`src/rtl/reg_bank_arbiter_pkg.sv`:
```
// Shared op-code, FunSel and state encodings for the register-bank arbiter.
// Also holds the op-to-FunSel mapping.
package reg_bank_arbiter_pkg;

    localparam logic [3:0] OP_DEC     = 4'd0;
    localparam logic [3:0] OP_INC     = 4'd1;
    localparam logic [3:0] OP_LOAD    = 4'd2;
    localparam logic [3:0] OP_CLEAR   = 4'd3;
    localparam logic [3:0] OP_LO_ZX   = 4'd4;
    localparam logic [3:0] OP_LO_KEEP = 4'd5;
    localparam logic [3:0] OP_HI      = 4'd6;
    localparam logic [3:0] OP_LO_SX   = 4'd7;
    localparam logic [3:0] OP_SPLIT   = 4'd8;

    localparam logic [2:0] FS_DEC     = 3'b000;
    localparam logic [2:0] FS_INC     = 3'b001;
    localparam logic [2:0] FS_LOAD    = 3'b010;
    localparam logic [2:0] FS_CLR     = 3'b011;
    localparam logic [2:0] FS_LO_ZX   = 3'b100;
    localparam logic [2:0] FS_LO_KEEP = 3'b101;
    localparam logic [2:0] FS_HI      = 3'b110;
    localparam logic [2:0] FS_LO_SX   = 3'b111;

    typedef enum logic {
        ST_IDLE     = 1'b0,
        ST_SPLIT_HI = 1'b1
    } state_t;

    function automatic logic [2:0] op_to_fs(input logic [3:0] op);
        case (op)
            OP_DEC:     return FS_DEC;
            OP_INC:     return FS_INC;
            OP_LOAD:    return FS_LOAD;
            OP_CLEAR:   return FS_CLR;
            OP_LO_ZX:   return FS_LO_ZX;
            OP_LO_KEEP: return FS_LO_KEEP;
            OP_HI:      return FS_HI;
            OP_LO_SX:   return FS_LO_SX;
            default:    return FS_DEC;
        endcase
    endfunction

endpackage

```
`src/rtl/reg_bank_arbiter_if.sv`:
```
// Requester handshake plus shared bank drive (FunSel/I/E) for reg_bank_arbiter.
// master = requester/bank side, slave = arbiter side.
interface reg_bank_arbiter_if
    import reg_bank_arbiter_pkg::*;
#(
    parameter int NREG  = 4,
    parameter int SEL_W = 2
);
    logic [1:0]       req_valid;
    logic [1:0]       req_ready;
    logic [3:0]       req0_op;
    logic [3:0]       req1_op;
    logic [SEL_W-1:0] req0_sel;
    logic [SEL_W-1:0] req1_sel;
    logic [15:0]      req0_data;
    logic [15:0]      req1_data;
    logic [2:0]       FunSel;
    logic [15:0]      I;
    logic [NREG-1:0]  E;
    logic             done;
    logic             done_id;
    logic             busy;

    modport master (
        output req_valid, req0_op, req1_op, req0_sel, req1_sel, req0_data, req1_data,
        input  req_ready, FunSel, I, E, done, done_id, busy
    );

    modport slave (
        input  req_valid, req0_op, req1_op, req0_sel, req1_sel, req0_data, req1_data,
        output req_ready, FunSel, I, E, done, done_id, busy
    );

endinterface

```
`src/rtl/reg_bank_arbiter_rr_arbiter2.sv`:
```
// Two-requester round-robin grant; the pointer moves to the non-granted
// requester after every grant, so a lone winner also hands priority over.
module rr_arbiter2
    import reg_bank_arbiter_pkg::*;
(
    input  logic       Clock,
    input  logic       Reset,
    input  logic       en,
    input  logic [1:0] valid,
    output logic [1:0] grant
);

    logic ptr_q;

    always_comb begin
        grant = 2'b00;
        if (en) begin
            if (valid == 2'b11) grant = ptr_q ? 2'b10 : 2'b01;
            else                grant = valid;
        end
    end

    always_ff @(posedge Clock) begin
        if (Reset)        ptr_q <= 1'b0;
        else if (|grant)  ptr_q <= grant[0];
    end

endmodule

```
`src/rtl/reg_bank_arbiter.sv`:
```
// Round-robin arbiter driving a shared register bank (FunSel/I/one-hot E),
// including the two-beat SPLIT load. Optional macro: REG_BANK_ARBITER_ERR_EN.
module reg_bank_arbiter
    import reg_bank_arbiter_pkg::*;
#(
    parameter int NREG  = 4,
    parameter int SEL_W = 2
) (
    input  logic             Clock,
    input  logic             Reset,
    reg_bank_arbiter_if.slave bus
`ifdef REG_BANK_ARBITER_ERR_EN
    ,
    output logic             err_illegal
`endif
);

    state_t           state_q, state_n;
    logic             arb_en;
    logic [1:0]       grant;
    logic             acc;
    logic             win;
    logic [3:0]       op_w;
    logic [SEL_W-1:0] sel_w;
    logic [15:0]      data_w;
    logic [NREG-1:0]  e_dec;

    logic [2:0]       fs_p1, fs_n;
    logic [15:0]      i_p1, i_n;
    logic [NREG-1:0]  e_p1, e_n;
    logic             done_p1, done_n;
    logic             id_p1, id_n;
    logic [7:0]       hi_p1;

    assign arb_en = (state_q == ST_IDLE);

    rr_arbiter2 u_arb (
        .Clock (Clock),
        .Reset (Reset),
        .en    (arb_en),
        .valid (bus.req_valid),
        .grant (grant)
    );

    assign bus.req_ready = grant;
    assign acc    = |grant;
    assign win    = grant[1];
    assign op_w   = win ? bus.req1_op   : bus.req0_op;
    assign sel_w  = win ? bus.req1_sel  : bus.req0_sel;
    assign data_w = win ? bus.req1_data : bus.req0_data;

    // Out-of-range indices match no bit, leaving E all-zero.
    always_comb begin
        e_dec = '0;
        for (int k = 0; k < NREG; k++) begin
            if (int'(sel_w) == k) e_dec[k] = 1'b1;
        end
    end

    always_comb begin
        state_n = state_q;
        fs_n    = fs_p1;
        i_n     = i_p1;
        e_n     = '0;
        done_n  = 1'b0;
        id_n    = id_p1;
        case (state_q)
            ST_IDLE: begin
                if (acc) begin
                    id_n = win;
                    if (op_w == OP_SPLIT) begin
                        fs_n    = FS_LO_KEEP;
                        i_n     = {8'h00, data_w[7:0]};
                        e_n     = e_dec;
                        state_n = ST_SPLIT_HI;
                    end else if (op_w <= OP_LO_SX) begin
                        fs_n   = op_to_fs(op_w);
                        i_n    = data_w;
                        e_n    = e_dec;
                        done_n = 1'b1;
                    end else begin
                        done_n = 1'b1;
                    end
                end
            end
            ST_SPLIT_HI: begin
                // Second beat reuses the enable latched with beat 1.
                fs_n    = FS_HI;
                i_n     = {8'h00, hi_p1};
                e_n     = e_p1;
                done_n  = 1'b1;
                state_n = ST_IDLE;
            end
            default: state_n = ST_IDLE;
        endcase
    end

    // ---- stage p1: bank drive registers ----
    always_ff @(posedge Clock) begin
        if (Reset) begin
            state_q <= ST_IDLE;
            fs_p1   <= FS_DEC;
            i_p1    <= '0;
            e_p1    <= '0;
            done_p1 <= 1'b0;
            id_p1   <= 1'b0;
        end else begin
            state_q <= state_n;
            fs_p1   <= fs_n;
            i_p1    <= i_n;
            e_p1    <= e_n;
            done_p1 <= done_n;
            id_p1   <= id_n;
        end
    end

    always_ff @(posedge Clock) begin
        if (arb_en && acc) hi_p1 <= data_w[15:8];
    end

    assign bus.FunSel  = fs_p1;
    assign bus.I       = i_p1;
    assign bus.E       = e_p1;
    assign bus.done    = done_p1;
    assign bus.done_id = id_p1;
    assign bus.busy    = (state_q == ST_SPLIT_HI);

`ifdef REG_BANK_ARBITER_ERR_EN
    logic err_q;

    always_ff @(posedge Clock) begin
        if (Reset)                                err_q <= 1'b0;
        else if (arb_en && acc && op_w > OP_SPLIT) err_q <= 1'b1;
    end

    assign err_illegal = err_q;
`endif

endmodule

```
`src/flat_wrapper.sv`:
```
// flat-port wrapper written by rule: the top's interface ports become plain ports
module reg_bank_arbiter_flat import reg_bank_arbiter_pkg::*;
#(
    parameter int NREG  = 4,
    parameter int SEL_W = 2
)
  (Clock, Reset, bus_req_valid, bus_req0_op, bus_req1_op, bus_req0_sel, bus_req1_sel, bus_req0_data, bus_req1_data, bus_req_ready, bus_FunSel, bus_I, bus_E, bus_done, bus_done_id, bus_busy);
  reg_bank_arbiter_if #(.NREG(NREG), .SEL_W(SEL_W)) bus_i ();
  input  logic Clock;
  input  logic Reset;
  input wire logic [$bits(bus_i.req_valid)-1:0] bus_req_valid;
  input wire logic [$bits(bus_i.req0_op)-1:0] bus_req0_op;
  input wire logic [$bits(bus_i.req1_op)-1:0] bus_req1_op;
  input wire logic [$bits(bus_i.req0_sel)-1:0] bus_req0_sel;
  input wire logic [$bits(bus_i.req1_sel)-1:0] bus_req1_sel;
  input wire logic [$bits(bus_i.req0_data)-1:0] bus_req0_data;
  input wire logic [$bits(bus_i.req1_data)-1:0] bus_req1_data;
  output wire logic [$bits(bus_i.req_ready)-1:0] bus_req_ready;
  output wire logic [$bits(bus_i.FunSel)-1:0] bus_FunSel;
  output wire logic [$bits(bus_i.I)-1:0] bus_I;
  output wire logic [$bits(bus_i.E)-1:0] bus_E;
  output wire logic [$bits(bus_i.done)-1:0] bus_done;
  output wire logic [$bits(bus_i.done_id)-1:0] bus_done_id;
  output wire logic [$bits(bus_i.busy)-1:0] bus_busy;
  assign bus_i.req_valid = bus_req_valid;
  assign bus_i.req0_op = bus_req0_op;
  assign bus_i.req1_op = bus_req1_op;
  assign bus_i.req0_sel = bus_req0_sel;
  assign bus_i.req1_sel = bus_req1_sel;
  assign bus_i.req0_data = bus_req0_data;
  assign bus_i.req1_data = bus_req1_data;
  assign bus_req_ready = bus_i.req_ready;
  assign bus_FunSel = bus_i.FunSel;
  assign bus_I = bus_i.I;
  assign bus_E = bus_i.E;
  assign bus_done = bus_i.done;
  assign bus_done_id = bus_i.done_id;
  assign bus_busy = bus_i.busy;
  reg_bank_arbiter #(.NREG(NREG), .SEL_W(SEL_W)) u_core (.Clock(Clock), .Reset(Reset), .bus(bus_i));
endmodule
```
`config.mk`:
```
export PLATFORM = ihp-sg13g2
export DESIGN_NAME = reg_bank_arbiter_flat
export DESIGN_NICKNAME = d
export VERILOG_FILES = /design/src/rtl/reg_bank_arbiter_pkg.sv /design/src/rtl/reg_bank_arbiter_if.sv /design/src/rtl/reg_bank_arbiter_rr_arbiter2.sv /design/src/rtl/reg_bank_arbiter.sv /design/src/flat_wrapper.sv
export SDC_FILE = /design/constraint.sdc
export NUM_CORES = 1
export LEC_CHECK = 0
export ABC_AREA = 1
export BUFFER_PORTS_ARGS = -buffer_cell sg13g2_buf_2
export CORE_ASPECT_RATIO = 0.75
export CORE_MARGIN = 17
export CORE_UTILIZATION = 35
export DETAILED_ROUTE_END_ITERATION = 8
export PLACE_DENSITY = 0.57
export SYNTH_ARGS = -nofsm -noshare
export SYNTH_HDL_FRONTEND = slang
export SYNTH_SLANG_ARGS = --single-unit
```
`constraint.sdc`:
```
create_clock -name Clock -period 1.4 [get_ports Clock]
set_input_delay 0.14 -clock Clock [delete_from_list [all_inputs] [get_ports Clock]]
set_output_delay 0.14 -clock Clock [all_outputs]
set_load 0.02 [all_outputs]
```
== Yosys cells after proc, flatten, opt, wreduce, memory -nomap -nowiden ==
Memories as Yosys holds them, arrays and structs flattened.
Index checks and enable logic that the tools add are counted.
Cells by class
  order comparisons: 1
  eq/ne operators: 7
  mux-type cells: 29
  bitwise operators: 1
  reductions and logical operators: 5
Operators by type and width (count)
  $mux 16: 4
  $pmux 16 s2: 1
  $mux 4: 5
  $mux 3: 4
  $mux 1: 8
  $mux 2: 4
  $eq 2x2->1 const B: 3
  $pmux 3 s2: 1
  $eq 4x4->1 const B: 1
  $le 4x3->1 const B: 1
  $pmux 1 s2: 2
  $reduce_and 2->1: 2
  $ne 3x3->1 const B: 1
  $eq 2x1->1 const B: 1
  $logic_not 2->1: 1
  $ne 2x2->1 const B: 1
  $reduce_or 2->1: 1
  $logic_and 1x1->1: 1
  $not 1->1: 1
Word-level totals
  register bits: 35
  memory bits (read-only): 24
  input port bits: 48
  memories: 1
Memory list
  (name not given): depth 8, width 3, rd ports 1, clocked after memory_dff 0, write ports 0, RTL line reg_bank_arbiter_pkg.sv:30  | case (op)

== Logic depth before layout (Yosys ltp) ==
  depth in word-level cells: 10
  mapped depth: 15
  mapped depth without buffers: 13

== Modules after synthesis ==
Synthesis repeated with hierarchy kept, for this count alone.
Unflattened totals
  cells, all modules: 239
  area, all modules: 3601.6 µm²
Modules (own cells, without submodules)
  reg_bank_arbiter: instances 1, cells each 227, area an instance 3456.4 µm², seq. area each 1665.6 µm²
  rr_arbiter2: instances 1, cells each 12, area an instance 145.2 µm², seq. area each 49.0 µm²

== Least setup slack after synthesis ==
Ideal clock, no wire load.
  kind: reg-to-reg
  start: register u_core.u_arb.ptr_q
  end: register u_core.i_p1[8], in the netlist u_core.bus.I[8]
  library setup time: 0.126 ns
  data arrival time: 1.168 ns
  data required time: 1.274 ns
  slack: 0.106 ns
  stages on the path, launching flop included: 16
  cell sequence: dfrbpq_1 > inv_2 > nand2_2 > nand2_2 > buf_8 > nor2_2 > nand2_2 > nand2_2 > nor2_2 > nand2_2 > nand2_2 > nand2_2 > buf_8 > buf_16 > nand3_1 > a21oi_1
Between the ends
  cells in the longest elaborated chain, start to end: 8
  elaborated cells on any way between the ends: 15
  classes of those cells: 1 x order compare; 3 x eq/ne; 9 x mux; 2 x reduce/logical
RTL lines
  start, declared: RTL line reg_bank_arbiter_rr_arbiter2.sv:13  | logic ptr_q;
  start signal, assigned: RTL line reg_bank_arbiter_rr_arbiter2.sv:25  | else if (|grant) ptr_q <= grant[0];
  $mux 2 * (2 in a row): RTL line reg_bank_arbiter_rr_arbiter2.sv:18  | if (valid == 2'b11) grant = ptr_q ? 2'b10 : 2'b01;
  $mux 2 *: RTL line reg_bank_arbiter_rr_arbiter2.sv:17  | if (en) begin
  named net bus_req_ready[1]: RTL line flat_wrapper.sv:18  | output wire logic [$bits(bus_i.req_ready)-1:0] bus_req_ready;
  branches (longest 5 deep; another with $le 4x3->1)
  end signal, assigned: RTL line reg_bank_arbiter.sv:110  | i_p1 <= i_n;
  end, declared: RTL line reg_bank_arbiter.sv:29  | logic [15:0] i_p1, i_n;
Mark *: on every way through the listed nets, which the timed path passes. The select of a mux whose other input is x is not followed.
A chain may end at the register's enable or synchronous reset.

== Worst setup path in the final report ==
  start: register u_core.u_arb.ptr_q
  end: register u_core.i_p1[6], in the netlist u_core.bus.I[6]
Between the ends
  cells in the longest elaborated chain, start to end: 8
  elaborated cells on any way between the ends: 15
  classes of those cells: 1 x order compare; 3 x eq/ne; 9 x mux; 2 x reduce/logical
RTL lines (RTL line)
  $mux 2 * (2 in a row): reg_bank_arbiter_rr_arbiter2.sv:18
  $mux 2 *: reg_bank_arbiter_rr_arbiter2.sv:17
  branches (longest 5 deep; another with $le 4x3->1)
Every way passes the cells marked *. The select of a mux whose other input is x is not followed.

==> summary.md <==
| Metric | Value |
|---|---|
| Status | finished, final reports clean |
| Vert. Die Dim | 122 µm |
| Reg-to-reg startpoint | u_core.u_arb.ptr_q |
| Row Count | 22 |
| Post-synthesis mux area share | 0.0802 |
| Prevailing post-synth register cell | dfrbpq_1 |
| Register area share after synthesis | 0.474 |
| Final Cycle Share | 0.908 |
| Yosys top cell area share | 0.474 |
| Dpl hpwl | between 6000 and 7000 µm |
| Synth top cells by count | nand2_1 (54), dfrbpq_1 (35), inv_1 (25), nand3_1 (21) |
| Die Wd | 151 µm |
| # fillers | approximately 620 |
| Clock sinks | 35 |
| Core area | ~10000 µm² |
| Clock latency on the worst-skew pair | 0.23 ns |
| Post-synthesis xor/xnor area fraction | 0 |
| R2R cell count | 14 |
| Worst-path clk slew | 0.04 ns |
| Tap Cells | 0 |
| CTS tree | built |
| Slew at the pin with the worst max-slew slack | approximately 0.24 ns |
| Distinct cells, synth | 23 |
| Max-cap violations | 0 |
| Worst hold path class | in -> reg |
| Total grt overflow | 0 |
| CP endpoint | u_core.bus.I[6] |
| Largest cells by area after synthesis | dfrbpq_1 (47%), nand2_1 (11%), mux2_1 (8.0%) |
| Critical path startpoint category | flop |
| Synthesis-to-finish area growth | 32.1% |
| First-pass GRT wire length | 12600 µm |
| Cells after synthesis | 240 |
| WS Path Type | reg -> reg |
| Worst Skew | roughly 0.0046 ns |
| Most common cell in the netlist | nand2_1 |
| Antenna violations before repair | 0 |
| Minimum clock period | 1.27 ns |
| Post-DRT Antenna Nets | 0 |
| Final WL | 8050 µm |
| Fmax | 787 MHz |
| Worst Path Required | 1.50 ns |
| Placed cell area | 4560 µm² |
| Maximum vdd drop | between 5 and 6 mV |
| Final GP Congestion | 0.548 |
| Final count of pins violating max slew | 0 |
| Final Net Count | 423 |
| Io pins | 76 |
| Num CTS Buffers | 9 |
| Initial Util | 0.372 |
| TNS Setup | 0 ns |
| WHS Path Cells | 2 |
| DRC violations left | 0 |
| Flip-flop and latch area | 1720 µm² |
| # H-tree levels | 3 |
| Setup violators final | 0 |
| Max-fanout violation count | 0 |
| Yosys reg bits | 35 |
| Clock root cell | buf_4 |
| Mapped Avg Cell Area | 15.1 µm² |
| Post-Layout Cell Count | 378 |
| Worst R2R End | u_core.bus.I[6] |
| Largest family of logic cells by synthesized area | simple AND/OR/NAND/NOR gates |
| R2R setup slack | 0.13 ns |
| Crit path max fanout | 8 |
| Share of layout cells above drive strength 1 | 0.288 |
| Footprint of the multi-input gates | 1580 µm² |
| Placed Cells incl. Taps | approximately 360 |
| Total Routing Usage GR | 0.0630 |
| PortBufs | 75 |
| CTS max path bufs | 2 |
| Slew HR | 0.903 |
| Hold Buf Count CTS | 0 |
| Vias per cell | 4.89 |
| YS warnings | 1 |
| Drt pass-1 iters | 4 |
| Synth area leader | dfrbpq_1 |
| Cell Pwr Density | 512 nW/µm² |
| Final instance area | between 4000 and 5000 µm² |
| Post-Syn Area | 3620 µm² |
| Simple-gate share of the synthesized area | 0.263 |
| Post-synthesis compound-gate area fraction | 0.0902 |
| Crit path from | u_core.u_arb.ptr_q |
| Vias in the first global route | 2070 |
| Leakage | 327 nW |
| Crit path arrival time | 1.37 ns |
| Largest net degree at the start of global routing | 9 |
| Via Count | ~1800 |
| First DRT Iteration DRCs | 92 |
| RSZ-0062 raised after global routing | false |
| Die footprint | around 18000 µm² |
| Antenna diode count | 0 |
| Final Hold Vio Count | 0 |
| WL/cell | 21.3 µm |
| Critical Path End Type | flop |
state kept, by name, summed over array words and instances (netlist names):
name                flops
u_core.bus.E            4
u_core.bus.FunSel       3
u_core.bus.I           16
u_core.bus.busy         1
u_core.bus.done         1
u_core.bus.done_id      1
u_core.hi_p1            8
u_core.u_arb.ptr_q      1
layout by cell type, fill, tap and decap left out:
cell type	count
buf_2	79
nand2_1	52
tiehi	35
dfrbpq_1	34
inv_1	30
nand3_1	21
buf_1	21
o21ai_1	18
a21oi_1	18
mux2_1	16
nand2_2	11
buf_4	11
nor2b_1	9
nand4_1	7
nand2b_1	4
nor2_2	3
nor2_1	3
inv_4	1
inv_2	1
nor3_2	1
nor3_1	1
buf_8	1
dfrbpq_2	1
worst max-delay path, stage by stage (launching register included):
cell      delay, ns
dfrbpq_2       0.20
inv_2          0.03
nand2_2        0.05
nand3_1        0.09
buf_4          0.11
nand2b_1       0.05
nand2_2        0.07
nor2_2         0.07
nand2_2        0.06
nand2_2        0.04
nand2_2        0.10
buf_4          0.12
nand3_1        0.04
nand2_1        0.05
nor2b_1        0.07
worst min path at each step:
stage / start / endpoint / slack [ns]
6_report: Reset / u_core.bus.E[0] / 0.1
5_1_grt: Reset / u_core.bus.E[2] / 0.08
4_1_cts: Reset / u_core.bus.E[2] / 0.09
3_5_place_dp: u_core.bus.done_id / u_core.bus.done_id / 0.29
3_3_place_gp: u_core.hi_p1[7] / u_core.hi_p1[7] / 0.29
2_1_floorplan: u_core.hi_p1[0] / u_core.hi_p1[0] / 0.28
timing repair:
item                       in CTS  in global routing
setup buffers                   1                  2
hold endpoints to repair        0                  0
setup endpoints to repair       1                 20
gates resized for setup         0                 10
final cells by class:
type                            instances  area share
Sequential cell                        35       0.359
Multi-Input combinational cell        164       0.330
Timing Repair Buffer                  103       0.193
Tie cell                               35      0.0531
Inverter                               27      0.0322
Clock buffer                            9      0.0273
Clock inverter                          5     0.00569
metrics by stage:
stage	hold WS [ns]	util	worst slack (ns)	total power [mW]
after floorplan	0.279	-	0.106	1.81
after global placement	0.292	0.468	0.0743	1.95
after detailed placement	0.293	0.468	0.0158	1.96
after CTS	0.0893	0.486	0.0487	2.45
after global routing	0.0837	0.491	0.00407	2.57
final	0.0979	0.491	0.129	2.45
cell families (layout without fill, tap and decap cells):
kind of cell	Yosys count	in the layout
and+or+nand+nor	112	112
other	1	35
muxes	16	16
buffers and inverters	40	144
AOI/OAI and AO/OA	36	36
DFF	35	35
routing by layer:
layer	GRT usage	routed length, µm
Metal4	0	21
Metal5	0	0
Metal3	0.113	4120
Metal2	0.143	3910
where the power goes:
| group | total (mW) | switching, mW | internal (mW) |
|---|---|---|---|
| clock network | 0.491 | 0.245 | 0.246 |
| registers | 1.50 | 0.0252 | 1.48 |
| logic | 0.452 | 0.250 | 0.202 |
| total | 2.45 | 0.521 | 1.93 |
Power figures use the tool's default switching activity.
